$ cat src/rtl/core_pkg.sv
// core_pkg: shared types for the RV32I multi-cycle controller.
// Contents: controller state enum, RV32I major-opcode constants, datapath
// mux-select enums, the latched instruction class enum, and the opcode
// classifier used in DECODE.
package core_pkg;

  typedef enum logic [2:0] {
    ST_IDLE   = 3'd0,
    ST_FETCH  = 3'd1,
    ST_DECODE = 3'd2,
    ST_EXEC   = 3'd3,
    ST_MEM    = 3'd4,
    ST_WB     = 3'd5,
    ST_HALT   = 3'd6,
    ST_TRAP   = 3'd7
  } ctrl_state_e;

  localparam logic [6:0] OP_R      = 7'b0110011;
  localparam logic [6:0] OP_IMM    = 7'b0010011;
  localparam logic [6:0] OP_LOAD   = 7'b0000011;
  localparam logic [6:0] OP_STORE  = 7'b0100011;
  localparam logic [6:0] OP_BRANCH = 7'b1100011;
  localparam logic [6:0] OP_JAL    = 7'b1101111;
  localparam logic [6:0] OP_JALR   = 7'b1100111;
  localparam logic [6:0] OP_AUIPC  = 7'b0010111;
  localparam logic [6:0] OP_LUI    = 7'b0110111;
  localparam logic [6:0] OP_SYSTEM = 7'b1110011;

  typedef enum logic [1:0] {
    PC_PLUS4 = 2'd0,   // pc + 4
    PC_REL   = 2'd1,   // pc + imm
    PC_JALR  = 2'd2    // (rs1 + imm) & ~1
  } pc_sel_e;

  typedef enum logic [1:0] {
    WB_ALU = 2'd0,
    WB_MEM = 2'd1,
    WB_PC4 = 2'd2,
    WB_IMM = 2'd3
  } wb_sel_e;

  typedef enum logic [3:0] {
    CL_R,
    CL_IMM,
    CL_LOAD,
    CL_STORE,
    CL_BRANCH,
    CL_JAL,
    CL_JALR,
    CL_AUIPC,
    CL_LUI,
    CL_SYSTEM,
    CL_ILLEGAL   // AMO, FENCE and anything not listed above
  } op_class_e;

  function automatic op_class_e classify(input logic [6:0] opcode);
    op_class_e cl;
    case (opcode)
      OP_R:      cl = CL_R;
      OP_IMM:    cl = CL_IMM;
      OP_LOAD:   cl = CL_LOAD;
      OP_STORE:  cl = CL_STORE;
      OP_BRANCH: cl = CL_BRANCH;
      OP_JAL:    cl = CL_JAL;
      OP_JALR:   cl = CL_JALR;
      OP_AUIPC:  cl = CL_AUIPC;
      OP_LUI:    cl = CL_LUI;
      OP_SYSTEM: cl = CL_SYSTEM;
      default:   cl = CL_ILLEGAL;
    endcase
    return cl;
  endfunction

endpackage

$ cat src/rtl/core_ctrl_if.sv
// core_ctrl_if: instruction/data memory handshake bundle of the controller.
//   imem_req / imem_ack : instruction fetch request / acknowledge
//   dmem_req / dmem_ack : data access request / acknowledge
//   dmem_we             : data access is a store
// master = controller side, slave = memory side.
interface core_ctrl_if;
  logic imem_req;
  logic imem_ack;
  logic dmem_req;
  logic dmem_ack;
  logic dmem_we;

  modport master (
    output imem_req, dmem_req, dmem_we,
    input  imem_ack, dmem_ack
  );

  modport slave (
    input  imem_req, dmem_req, dmem_we,
    output imem_ack, dmem_ack
  );
endinterface

$ cat src/rtl/core_ctrl_perf.sv
// core_ctrl_perf: cycle and retired-instruction counters for core_ctrl.
//   clk, rst_n   : clock, synchronous active-low reset
//   count_en     : controller is in an active state this cycle
//   retire       : controller pulses pc_we this cycle
//   cycle_cnt    : active-cycle count, wraps modulo 2^XLEN
//   instret_cnt  : retired-instruction count, wraps modulo 2^XLEN
module core_ctrl_perf #(
  parameter int unsigned XLEN = 32
) (
  input  logic            clk,
  input  logic            rst_n,
  input  logic            count_en,
  input  logic            retire,
  output logic [XLEN-1:0] cycle_cnt,
  output logic [XLEN-1:0] instret_cnt
);

  always_ff @(posedge clk) begin
    if (!rst_n) begin
      cycle_cnt   <= '0;
      instret_cnt <= '0;
    end else begin
      if (count_en) cycle_cnt   <= cycle_cnt + XLEN'(1);
      if (retire)   instret_cnt <= instret_cnt + XLEN'(1);
    end
  end

endmodule

$ cat src/rtl/core_ctrl.sv
// core_ctrl: multi-cycle FETCH/DECODE/EXEC/MEM/WB sequencer for the RV32I core.
// Ports:
//   clk, rst_n      : clock, synchronous active-low reset
//   mem             : core_ctrl_if.master, imem/dmem request-acknowledge
//   opcode, funct3  : decoder fields of the instruction register
//   branch_taken    : ALU compare result for the current branch
//   ir_we, pc_we    : instruction register / PC load strobes
//   pc_sel          : next-PC select (pc_sel_e)
//   alu_src_a/b     : ALU operand selects
//   rf_we, wb_sel   : register file write strobe / writeback select (wb_sel_e)
//   halted, illegal : sticky stop indications (ecall/ebreak, bad opcode)
//   state           : current state, debug
//   cycle_cnt, instret_cnt : only when CORE_CTRL_PERF_EN is defined
// Optional feature macro: CORE_CTRL_PERF_EN (performance counters).
module core_ctrl
  import core_pkg::*;
#(
  parameter int unsigned XLEN = 32
) (
  input  logic              clk,
  input  logic              rst_n,
  core_ctrl_if.master       mem,
  input  logic [6:0]        opcode,
  input  logic [2:0]        funct3,
  input  logic              branch_taken,
  output logic              ir_we,
  output logic              pc_we,
  output logic [1:0]        pc_sel,
  output logic              alu_src_a,
  output logic              alu_src_b,
  output logic              rf_we,
  output logic [1:0]        wb_sel,
  output logic              halted,
  output logic              illegal,
  output logic [2:0]        state
`ifdef CORE_CTRL_PERF_EN
  ,
  output logic [XLEN-1:0]   cycle_cnt,
  output logic [XLEN-1:0]   instret_cnt
`endif
);

  ctrl_state_e state_q;
  op_class_e   op_q;
  op_class_e   dec_cls;

  pc_sel_e     pc_sel_d;
  wb_sel_e     wb_sel_d;
  logic        imem_req_d;
  logic        dmem_req_d;
  logic        dmem_we_d;

  assign dec_cls = classify(opcode);

  always_ff @(posedge clk) begin
    if (!rst_n) begin
      state_q <= ST_IDLE;
      op_q    <= CL_ILLEGAL;
    end else begin
      case (state_q)
        ST_IDLE:  state_q <= ST_FETCH;
        ST_FETCH: if (mem.imem_ack) state_q <= ST_DECODE;
        ST_DECODE: begin
          op_q <= dec_cls;
          case (dec_cls)
            CL_SYSTEM:  state_q <= (funct3 == 3'b000) ? ST_HALT : ST_TRAP;
            CL_ILLEGAL: state_q <= ST_TRAP;
            default:    state_q <= ST_EXEC;
          endcase
        end
        ST_EXEC: begin
          case (op_q)
            CL_BRANCH:         state_q <= ST_FETCH;
            CL_LOAD, CL_STORE: state_q <= ST_MEM;
            default:           state_q <= ST_WB;
          endcase
        end
        ST_MEM: if (mem.dmem_ack) state_q <= (op_q == CL_STORE) ? ST_FETCH : ST_WB;
        ST_WB:   state_q <= ST_FETCH;
        default: state_q <= state_q;   // HALT, TRAP absorb until reset
      endcase
    end
  end

  // Strobes that depend on ack/branch_taken must act in the same cycle, so
  // outputs are decoded combinationally from state_q/op_q rather than registered.
  always_comb begin
    imem_req_d = 1'b0;
    dmem_req_d = 1'b0;
    dmem_we_d  = 1'b0;
    ir_we      = 1'b0;
    pc_we      = 1'b0;
    pc_sel_d   = PC_PLUS4;
    alu_src_a  = 1'b0;
    alu_src_b  = 1'b0;
    rf_we      = 1'b0;
    wb_sel_d   = WB_ALU;
    halted     = 1'b0;
    illegal    = 1'b0;
    case (state_q)
      ST_FETCH: begin
        imem_req_d = 1'b1;
        ir_we      = mem.imem_ack;
      end
      ST_EXEC: begin
        alu_src_a = op_q inside {CL_AUIPC, CL_JAL, CL_BRANCH};
        alu_src_b = (op_q != CL_R);
        if (op_q == CL_BRANCH) begin
          pc_we = 1'b1;
          if (branch_taken) pc_sel_d = PC_REL;
        end
      end
      ST_MEM: begin
        dmem_req_d = 1'b1;
        dmem_we_d  = (op_q == CL_STORE);
        if (op_q == CL_STORE && mem.dmem_ack) pc_we = 1'b1;
      end
      ST_WB: begin
        rf_we = 1'b1;
        pc_we = 1'b1;
        case (op_q)
          CL_LOAD:         wb_sel_d = WB_MEM;
          CL_JAL, CL_JALR: wb_sel_d = WB_PC4;
          CL_LUI:          wb_sel_d = WB_IMM;
          default:         wb_sel_d = WB_ALU;
        endcase
        case (op_q)
          CL_JAL:  pc_sel_d = PC_REL;
          CL_JALR: pc_sel_d = PC_JALR;
          default: pc_sel_d = PC_PLUS4;
        endcase
      end
      ST_HALT: halted  = 1'b1;
      ST_TRAP: illegal = 1'b1;
      default: ;
    endcase
  end

  assign mem.imem_req = imem_req_d;
  assign mem.dmem_req = dmem_req_d;
  assign mem.dmem_we  = dmem_we_d;
  assign pc_sel       = pc_sel_d;
  assign wb_sel       = wb_sel_d;
  assign state        = state_q;

`ifdef CORE_CTRL_PERF_EN
  core_ctrl_perf #(
    .XLEN (XLEN)
  ) u_perf (
    .clk         (clk),
    .rst_n       (rst_n),
    .count_en    (!(state_q inside {ST_IDLE, ST_HALT, ST_TRAP})),
    .retire      (pc_we),
    .cycle_cnt   (cycle_cnt),
    .instret_cnt (instret_cnt)
  );
`endif

endmodule

$ cat src/flat_wrapper.sv
// flat-port wrapper written by rule: the top's interface ports become plain ports
module core_ctrl_flat import core_pkg::*;
#(
  parameter int unsigned XLEN = 32
)
  (clk, rst_n, opcode, funct3, branch_taken, ir_we, pc_we, pc_sel, alu_src_a, alu_src_b, rf_we, wb_sel, halted, illegal, state, mem_imem_req, mem_dmem_req, mem_dmem_we, mem_imem_ack, mem_dmem_ack);
  core_ctrl_if mem_i ();
  input  logic clk;
  input  logic rst_n;
  input  logic [6:0] opcode;
  input  logic [2:0] funct3;
  input  logic branch_taken;
  output logic ir_we;
  output logic pc_we;
  output logic [1:0] pc_sel;
  output logic alu_src_a;
  output logic alu_src_b;
  output logic rf_we;
  output logic [1:0] wb_sel;
  output logic halted;
  output logic illegal;
  output logic [2:0] state;
  output wire logic [$bits(mem_i.imem_req)-1:0] mem_imem_req;
  output wire logic [$bits(mem_i.dmem_req)-1:0] mem_dmem_req;
  output wire logic [$bits(mem_i.dmem_we)-1:0] mem_dmem_we;
  input wire logic [$bits(mem_i.imem_ack)-1:0] mem_imem_ack;
  input wire logic [$bits(mem_i.dmem_ack)-1:0] mem_dmem_ack;
  assign mem_imem_req = mem_i.imem_req;
  assign mem_dmem_req = mem_i.dmem_req;
  assign mem_dmem_we = mem_i.dmem_we;
  assign mem_i.imem_ack = mem_imem_ack;
  assign mem_i.dmem_ack = mem_dmem_ack;
  core_ctrl #(.XLEN(XLEN)) u_core (.clk(clk), .rst_n(rst_n), .mem(mem_i), .opcode(opcode), .funct3(funct3), .branch_taken(branch_taken), .ir_we(ir_we), .pc_we(pc_we), .pc_sel(pc_sel), .alu_src_a(alu_src_a), .alu_src_b(alu_src_b), .rf_we(rf_we), .wb_sel(wb_sel), .halted(halted), .illegal(illegal), .state(state));
endmodule
$ cat config.mk
export PLATFORM = ihp-sg13g2
export DESIGN_NAME = core_ctrl_flat
export DESIGN_NICKNAME = d
export VERILOG_FILES = /design/src/rtl/core_pkg.sv /design/src/rtl/core_ctrl_if.sv /design/src/rtl/core_ctrl_perf.sv /design/src/rtl/core_ctrl.sv /design/src/flat_wrapper.sv
export SDC_FILE = /design/constraint.sdc
export NUM_CORES = 1
export LEC_CHECK = 0
export BUFFER_PORTS_ARGS = -buffer_cell sg13g2_buf_2
export CORE_MARGIN = 22
export CORE_UTILIZATION = 30
export CTS_CLUSTER_SIZE = 5
export DETAILED_ROUTE_END_ITERATION = 10
export HOLD_SLACK_MARGIN = 0.06
export PLACE_DENSITY = 0.48
export SETUP_SLACK_MARGIN = 0.05
export SLEW_MARGIN = 25
export SYNTH_ARGS = -nofsm -noshare
export SYNTH_HDL_FRONTEND = slang
export SYNTH_SLANG_ARGS = --single-unit
$ cat constraint.sdc
create_clock -name clk -period 1 [get_ports clk]
set_input_delay 0.15 -clock clk [delete_from_list [all_inputs] [get_ports clk]]
set_output_delay 0.15 -clock clk [all_outputs]
set_load 0.01 [all_outputs]
==> impl_metrics.yaml, run 1 <==
status:
  status: "complete, but fails checks"
  violations: "setup timing"
timing:
  rsz0062_at_grt: "true"
  finalMaxSlewViolations: 0
  finalWorstSetupSlack_ns: -0.0286
  slew-limit-headroom: 0.917
  worst_pin_slew_ns: 0.207
  period_share: 1.03
  setup_viol: 7
  drv_fanout: 0
  fin_crit_ns: 1.03
  finalHoldViolCount: 0
  fmax_mhz: 972
  setup_tns_ns: -0.0931
  fin_skew_ns: 0.0106
worst_setup_path:
  path_buf_inv: 1
  critPathRequiredTime_ns: 0.85
  setup.worst_path.end_class: "output port"
  crit_arrival_ns: 0.88
  cp_slowest_cell: "dfrbpq_2"
  max_stage_delay_ns: 0.21
  crit_path_start_kind: "register"
  critPathMaxFanout: 3
  crit_family: "simple AND/OR/NAND/NOR gates"
  critPathKind: "register to output port"
  cp_cell_sequence: "nor2b_2, nand2_2, nor4_2, a21o_1, buf_2"
grt:
  track_usage: 0.0438
  antenna_found_initial: 0
  gr-usage-metal2: 0.115
  busiest_layer: "Metal2"
  metal3_usage: 0.0669
  grt_use_metal4: 0
  grt_pass1_wl_um: 5820
  grt_max_degree: 8
  grt_pass1_vias: 955
  grt_overflow: 0
worst_hold_path:
  min_path_type: "input pin to register"
placement:
  hpwl_um: 3120
  io_buffers: 31
  preCtsSetupSlack_ns: 0.0326
  gp_congestion: 0.552
  placed_cells: 157
power_and_ir_drop:
  combPwrFrac: 0.276
  clkPwrFrac: 0.183
  leakage_uw: 0.145
  internal_power_uw: 539
  power_density_nw_per_um2: 378
  p_sw_frac: 0.260
  p_sw_uw: 189
  seqPwrFrac: 0.541
  ir_drop_uv: 6720
floorplan:
  rows: 17
  die_area_um2: 12100
  fp.dieW_um: 110
  num_tap_cells: 0
  dieHeight_um: 110
  start_util: 0.309
  fp.coreArea_um2: 4230
  io_pins: 32
logic_synthesis:
  syn_avg_cell_area_um2: 11.8
  ys_seq_elements: 7
  ys_warn_count: 1
  synth_cells: 111
  syn_area_um2: 1310
  synth_cell_types: 28
  synth_seq_area_share: 0.263
layout:
  fillCellCount: 308
  layout_commonest_cell: "buf_2"
  multi_input_area_um2: 918
  syn_to_final_growth_pct: 47.6
  layoutNonFillerInstCount: 174
  n_antenna_cell: 0
  layout_common_cells: "buf_2, buf_1, o21ai_1"
  register_area_um2: 356
  nets: 190
  drive_gt1_frac: 0.391
route:
  drc: 0
  via_per_inst: 5.44
  dr.pass1.iters: 4
  post_drt_wl_per_cell_um: 22.3
  route.vias.total: 946
  dr.first_iter.drc_count: 43
  drtAntennaViolNets: 0
  drt_wl_total_um: 3880
clock_network:
  htree_levels: 1
  cts_tree: "built"
  clockBufferDepth: 2
  root_buffer: "buf_2"
  cts.sinks: 7
  clk_latency_ns: 0.16
  clkTransAtPathRegs_ns: 0.06
  ctsHoldBuffers: 0
  cts_buffers: 3
flow_run:
  maxCapViolations: 0
==> routing by layer <==
layer,up-vias,wire [um]
Metal2,426,2140
Metal3,14,1660
Metal1,506,-
Metal5,-,0
Metal4,0,75
==> cells by family (layout without fill, tap and decap cells) <==
group,count (synthesis),after routing,synth area share
AO/OA/AOI/OAI,28,28,0.208
other,1,7,0.00556
AND/OR/NAND/NOR,59,59,0.414
XOR/XNOR,1,1,0.0111
buffers and inverters,15,72,0.0986
flip-flops,7,7,0.263
==> cells in the mapped netlist, drive strengths merged <==
master,number,area (um2)
nand2,11,79.8
a22oi,2,21.7
nand2b,7,68.9
o21ai,13,118
a21oi,10,90.7
and3,1,12.7
nor3,5,45.4
and4,2,29.0
inv,11,65.3
and2,2,18.1
or2,4,36.3
nand3b,1,12.7
a21o,1,12.7
a221oi,2,29.0
xnor2,1,14.5
buf,4,63.5
nand4,2,21.8
tiehi,1,7.26
dfrbpq,7,343
nor4,6,76.2
nor2,15,112
nor2b,3,27.2
==> state kept, by name, indices dropped and copies added, names as in the netlist <==
register / flops
u_core.op_q: 4
u_core.state: 3
==> worst register-to-register path, stage by stage, from the launching register on <==
cell and delay [ns]:
dfrbpq_2 0.22, buf_1 0.14, nand2b_1 0.08, nor4_1 0.13, a221oi_1 0.11, o21ai_1 0.11, inv_1 0.04
==> cell type report <==
type                       count  area share
timing repair buffer          57       0.262
sequential                     7       0.184
clock buffer                   3      0.0141
tie                            7      0.0263
multi-input combinational     88       0.476
clock inverter                 1     0.00282
inverter                      11      0.0348
==> final timing paths <==
check                                                   from                           end  slack, ns  cells past startpoint
worst min-delay path                                   rst_n  u_core.state[0]$_SDFFE_PN0P_       0.19                      3
worst max register to register  u_core.state[1]$_SDFFE_PN0P_  u_core.state[0]$_SDFFE_PN0P_       0.06                      6
worst min register to register   u_core.op_q[1]$_SDFFE_PN1P_   u_core.op_q[1]$_SDFFE_PN1P_       0.41                      2
worst max-delay path            u_core.state[0]$_SDFFE_PN0P_                         pc_we      -0.03                      5
==> stage by stage <==
step / hold slack [ns] / instance area [um2] / utilization / power [uW]
after global routing: 0.202 / 1930 / 0.456 / 768
after global placement: 0.373 / 1660 / 0.394 / 560
after CTS: 0.191 / 1850 / 0.438 / 728
final: 0.191 / 1930 / 0.456 / 729
after detailed placement: 0.364 / 1660 / 0.394 / 562
after floorplan: 0.235 / 1350 / - / 496
==> power by group through the flow <==
stage	logic, uW	clock network, uW	registers (uW)
final	201	133	395
after global routing	222	151	394
after CTS	195	139	394
after detailed placement	164	0	398
after global placement	164	0	397
after floorplan	96.7	0	399
==> what timing repair did <==
item	CTS	global route
pin swaps	7	5
endpoints found under the setup margin	12	17
setup buffers	10	3
resized for setup	22	10
Power figures use the tool's default switching activity.
==> run 2, diff against run 1 <==
--- a/config.mk
+++ b/config.mk
@@ -6,12 +6,15 @@
 export NUM_CORES = 1
 export LEC_CHECK = 0
 export BUFFER_PORTS_ARGS = -buffer_cell sg13g2_buf_2
+export CAP_MARGIN = 30
+export CELL_PAD_IN_SITES_DETAIL_PLACEMENT = 1
+export CELL_PAD_IN_SITES_GLOBAL_PLACEMENT = 2
 export CORE_MARGIN = 22
-export CORE_UTILIZATION = 30
+export CORE_UTILIZATION = 28
 export CTS_CLUSTER_SIZE = 5
 export DETAILED_ROUTE_END_ITERATION = 10
 export HOLD_SLACK_MARGIN = 0.06
-export PLACE_DENSITY = 0.48
+export PLACE_DENSITY = 0.76
 export SETUP_SLACK_MARGIN = 0.05
 export SLEW_MARGIN = 25
 export SYNTH_ARGS = -nofsm -noshare
==> run 2 against run 1 <==
Net effect: the run still ends with setup timing unresolved; highest routed layer unchanged; register-to-register slack worse by 0.05 ns; via count rose by 6.7%; count of clock-buffer cells in the layout is the same; utilization is 1.7 points higher.
==> impl_metrics.yaml, run 2 (same netlist as run 1, synthesis figures left out) <==
clock_network:
  cts_buffers: 3
  clockBufferDepth: 2
  clkTransAtPathRegs_ns: 0.05
  cts.sinks: 7
  clk_latency_ns: 0.15
  root_buffer: "buf_2"
  cts_tree: "built"
  htree_levels: 1
  ctsHoldBuffers: 0
grt:
  grt_overflow: 0
  grt_max_degree: 8
  gr-usage-metal2: 0.132
  track_usage: 0.0495
  metal3_usage: 0.0735
  grt_pass1_vias: 1089
  grt_use_metal4: 0
  busiest_layer: "Metal2"
  antenna_found_initial: 0
  grt_pass1_wl_um: 6830
floorplan:
  io_pins: 32
  fp.dieW_um: 112
  dieHeight_um: 112
  die_area_um2: 12600
  start_util: 0.298
  num_tap_cells: 0
  rows: 17
  fp.coreArea_um2: 4380
layout:
  nets: 203
  stdcell_area_um2: 2070
  syn_to_final_growth_pct: 58.6
  layout_commonest_cell: "buf_2"
  top_register: "u_core.op_q"
  fillCellCount: 349
  n_antenna_cell: 0
  largest_register_ffs: 4
  layoutNonFillerInstCount: 187
  layout_common_cells: "buf_2, buf_1, o21ai_1"
  drive_gt1_frac: 0.428
placement:
  placed_cells: 157
  place_area_um2: 1660
  io_buffers: 31
  gp_congestion: 0.496
  preCtsSetupSlack_ns: 0.0161
  hpwl_um: 3320
timing:
  drv_fanout: 0
  worst_pin_slew_ns: 0.271
  slew-limit-headroom: 0.892
  setup_viol: 2
  finalWorstSetupSlack_ns: -0.00260
  finalHoldViolCount: 0
  fmax_mhz: 997
  fin_crit_ns: 1.00
  rsz0062_at_grt: "true"
  finalMaxSlewViolations: 0
  worst_hold_slack_ns: 0.206
  fin_skew_ns: 0.00676
  period_share: 1.00
worst_setup_path:
  crit_arrival_ns: 0.85
  critPathMaxFanout: 5
  crit_path_start_kind: "register"
  critPathRequiredTime_ns: 0.85
  setup.worst_path.end_class: "output port"
  critPathKind: "register to output port"
route:
  drtAntennaViolNets: 0
  post_drt_wl_per_cell_um: 24.1
  dr.first_iter.drc_count: 54
  route.vias.total: 1009
  dr.pass1.iters: 4
  via_per_inst: 5.40
  drc: 0
  drt_wl_total_um: 4500
power_and_ir_drop:
  leakage_uw: 0.134
  power.total_uw: 776
  power_density_nw_per_um2: 375
  ir_drop_uv: 5440
flow_run:
  maxCapViolations: 0
status:
  status: "complete, but fails checks"
  violations: "setup timing"
worst_hold_path:
  min_path_type: "input pin to register"
run 2: changes by cell type in the layout (fill, tap and decap cells not counted), sizes merged:
cell  previous run  this run
buf             60        73
run 2: path summary, 6_finish.rpt:
kind | from | endpoint | slack (ns) | cells past startpoint
setup / recovery | u_core.state[2]$_SDFFE_PN0P_ | pc_sel[1] | -0.003 | 4
hold / removal | rst_n | u_core.state[0]$_SDFFE_PN0P_ | 0.21 | 3
setup reg to reg | u_core.state[2]$_SDFFE_PN0P_ | u_core.op_q[0]$_SDFFE_PN0P_ | 0.01 | 5
hold reg to reg | u_core.op_q[1]$_SDFFE_PN1P_ | u_core.op_q[1]$_SDFFE_PN1P_ | 0.40 | 2
run 2: metal layers:
layer / vias to the layer above / wire [um]
Metal3: 12 / 1770
Metal2: 465 / 2680
Metal5: - / 0
Metal1: 532 / -
Metal4: 0 / 45
run 2: repair_timing:
item,in CTS,in global routing
setup buffers,21,9
resized for setup,26,18
pin swaps,8,13
endpoints found under the setup margin,13,19
run 2: final cells by class:
class,instances,area [um2],share of cell area
inverter,11,70.8,0.0342
sequential,7,356,0.172
clock buffer,3,27.2,0.0131
multi-input combinational,88,933,0.450
timing repair buffer,70,630,0.304
clock inverter,1,5.44,0.00263
tie,7,50.8,0.0245
run 2: metrics by stage:
step | util | setup TNS [ns]
global placement | 0.379 | 0
global route | 0.473 | -0.791
floorplan | - | 0
CTS | 0.444 | -0.0341
finish | 0.473 | -0.00329
detailed placement | 0.379 | 0
run 2: worst max-delay path, stage by stage, from the launching register on:
cell and delay, ns:
dfrbpq_2 0.24, buf_2 0.10, nand2_2 0.08, nor4_1 0.15, buf_2 0.13
run 2: power breakdown:
part           total [uW]  switching [uW]  internal, uW
logic                 250             128           122
clock network         128            65.9          62.2
registers             399            12.6           386
total                 776             206           570
==> run 3, diff against run 2 <==
--- a/config.mk
+++ b/config.mk
@@ -5,16 +5,18 @@
 export SDC_FILE = /design/constraint.sdc
 export NUM_CORES = 1
 export LEC_CHECK = 0
-export BUFFER_PORTS_ARGS = -buffer_cell sg13g2_buf_2
+export ABC_AREA = 1
+export BUFFER_PORTS_ARGS = -buffer_cell sg13g2_buf_4
 export CAP_MARGIN = 30
 export CELL_PAD_IN_SITES_DETAIL_PLACEMENT = 1
 export CELL_PAD_IN_SITES_GLOBAL_PLACEMENT = 2
 export CORE_MARGIN = 22
-export CORE_UTILIZATION = 28
+export CORE_UTILIZATION = 27
 export CTS_CLUSTER_SIZE = 5
 export DETAILED_ROUTE_END_ITERATION = 10
 export HOLD_SLACK_MARGIN = 0.06
-export PLACE_DENSITY = 0.76
+export MAX_ROUTING_LAYER = Metal4
+export PLACE_DENSITY = 0.75
 export SETUP_SLACK_MARGIN = 0.05
 export SLEW_MARGIN = 25
 export SYNTH_ARGS = -nofsm -noshare
==> run 3 against run 2 <==
Net effect: the run still ends with setup timing unresolved; area after synthesis increased by 0.56%; final area increased by 24%; die area increased by 2.6%; routed wire length increased by 10%; clock power increased by 43%; global-route usage increased by 2.1 points; register-to-register slack got worse by 0.13 ns; worst hold slack got worse by 0.046 ns; via count increased by 8.2%; first-iteration DRC count increased by 39%; maximum frequency decreased by 13%; largest power group is now combinational cells.
==> impl_metrics.yaml, run 3 <==
route:
  via_per_inst: 5.03
  wl_metal2_um: 3060
  route.vias.total: 1092
  dr.first_iter.drc_count: 75
  post_drt_wl_per_cell_um: 22.9
  wl_metal4_um: 94
  dr.pass1.iters: 4
  drtAntennaViolNets: 0
  drt_wl_total_um: 4970
  dr_wl_metal3_um: 1810
  top_layer: "Metal4"
  drc: 0
timing:
  worst_hold_slack_ns: 0.160
  slew-limit-headroom: 0.925
  fin_skew_ns: 0.00134
  setup_viol: 17
  worst_pin_slew_ns: 0.189
  fin_crit_ns: 1.16
  drv_fanout: 0
  fmax_mhz: 864
  finalMaxSlewViolations: 0
  finalHoldViolCount: 0
  rsz0062_at_grt: "true"
  finalWorstSetupSlack_ns: -0.158
  period_share: 1.16
worst_setup_path:
  path_common_cell: "buf_2"
  r2r_cells: 10
  crit_path_start_kind: "register"
  critPathRequiredTime_ns: 0.85
  critPathMaxFanout: 3
  cp_slowest_cell: "dfrbpq_2"
  crit_arrival_ns: 1.01
  max_stage_delay_ns: 0.21
  setup.worst_path.end_class: "output port"
  critPathKind: "register to output port"
  cp_cell_sequence: "buf_2, nor3_2, buf_2, buf_1, buf_1, buf_2, buf_8"
clock_network:
  cts_buffers: 3
  clockBufferDepth: 2
  cts_tree: "built"
  clk_latency_ns: 0.16
  htree_levels: 1
  root_buffer: "buf_4"
  ctsHoldBuffers: 0
  clkTransAtPathRegs_ns: 0.04
  cts.sinks: 7
floorplan:
  io_pins: 32
  die_area_um2: 12900
  fp.dieW_um: 114
  num_tap_cells: 0
  dieHeight_um: 114
  rows: 18
  fp.coreArea_um2: 4740
  start_util: 0.277
logic_synthesis:
  yosysTopAreaCell: "dfrbpq_1"
  synth_seq_area_share: 0.261
  syn_area_um2: 1310
  syn_avg_cell_area_um2: 10.9
  yosysMostFrequentCell: "nand2_1"
  yosysTopAreaCellShare: 0.261
  ys_warn_count: 1
  synth_cell_types: 23
  synth_cells: 120
  netlist_top_cells_count: "nand2_1, inv_1, nor2_1"
  ys_seq_elements: 7
  dominantRegCellSynth: "dfrbpq_1"
  ys_top_cells_by_area: "dfrbpq_1, nand2_1, inv_1"
grt:
  grt_pass1_vias: 1129
  antenna_found_initial: 0
  track_usage: 0.0710
  grt_overflow: 0
  grt_pass1_wl_um: 7160
  grt_max_degree: 7
layout:
  stdcell_area_um2: 2570
  final_util: 0.544
  layoutNonFillerInstCount: 217
  top_register: "u_core.op_q"
  n_antenna_cell: 0
  nets: 233
  largest_register_ffs: 4
  syn_to_final_growth_pct: 96.0
  drive_gt1_frac: 0.465
  layout_common_cells: "buf_1, buf_4, nand2_1, buf_2, inv_1"
  layout_commonest_cell: "buf_1"
status:
  violations: "setup timing"
  status: "complete, but fails checks"
worst_hold_path:
  min_path_type: "input pin to register"
  hold_depth: 2
placement:
  place_area_um2: 1980
  hpwl_um: 3400
  placed_cells: 180
  io_buffers: 31
  gp_congestion: 0.622
flow_run:
  maxCapViolations: 0
power_and_ir_drop:
  clkPwrFrac: 0.093
  p_sw_frac: 0.340
  leakage_uw: 0.133
  power_density_nw_per_um2: 761
  power.total_uw: 1960
  ir_drop_uv: 9410
  seqPwrFrac: 0.283
  internal_power_uw: 1290
  p_sw_uw: 667
  combPwrFrac: 0.624
-- run 3: worst paths after layout --
| check | startpoint | endpoint | slack (ns) |
|---|---|---|---|
| max | u_core.state[1]$_SDFFE_PN0P_ | mem_dmem_req | -0.16 |
| max reg2reg | u_core.state[1]$_SDFFE_PN0P_ | u_core.state[0]$_SDFFE_PN0P_ | -0.12 |
| min reg2reg | u_core.op_q[0]$_SDFFE_PN0P_ | u_core.op_q[0]$_SDFFE_PN0P_ | 0.36 |
| min | rst_n | u_core.op_q[1]$_SDFFE_PN1P_ | 0.16 |
-- run 3: area by class of cell --
class	count	area (um2)
fill	362	2160
timing repair buffer	87	1070
multi-input combinational	89	894
sequential	7	354
inverter	23	156
tie	7	50.8
clock buffer	3	43.5
clock inverter	1	5.44
-- run 3: cells by family after synthesis --
group | after synthesis | synth area share
AND/OR/NAND/NOR | 73 | 0.507
buffers and inverters | 23 | 0.108
other | 1 | 0.00552
AO/OA/AOI/OAI | 16 | 0.119
flip-flops | 7 | 0.261
-- run 3: what timing repair did --
item / CTS / global route
setup buffers: 77 / 10
resized for setup: 29 / 27
endpoints found under the setup margin: 18 / 21
pin swaps: 10 / 10
endpoints found under the hold margin: 0 / 0
-- run 3: worst max-delay path, delay by kind of cell, from the launching register on --
| family | cells | cell delay [ns] |
|---|---|---|
| DFF | 1 | 0.21 |
| buffers and inverters | 6 | 0.52 |
| and+or+nand+nor | 1 | 0.12 |
-- run 3: power groups by stage --
stage                     sequential [uW]  clock (uW)  combinational (uW)
after floorplan                       562           0                 306
after global placement                560           0                 642
after detailed placement              561           0                 664
after CTS                             549         185                 905
after global routing                  561         197                1320
final                                 554         183                1220
-- run 3: metal layers --
layer   track usage  vias up
Metal5            -        -
Metal4      0.00116        0
Metal3       0.0667       12
Metal2        0.146      503
Metal1            -      577
-- run 3: metrics by stage --
stage                     setup slack, ns  TNS, ns
final                              -0.158    -1.73
after global routing               -0.217    -2.85
after CTS                          -0.119   -0.633
after detailed placement          -0.0539   -0.137
after global placement            -0.0309  -0.0562
after floorplan                    0.0475        0
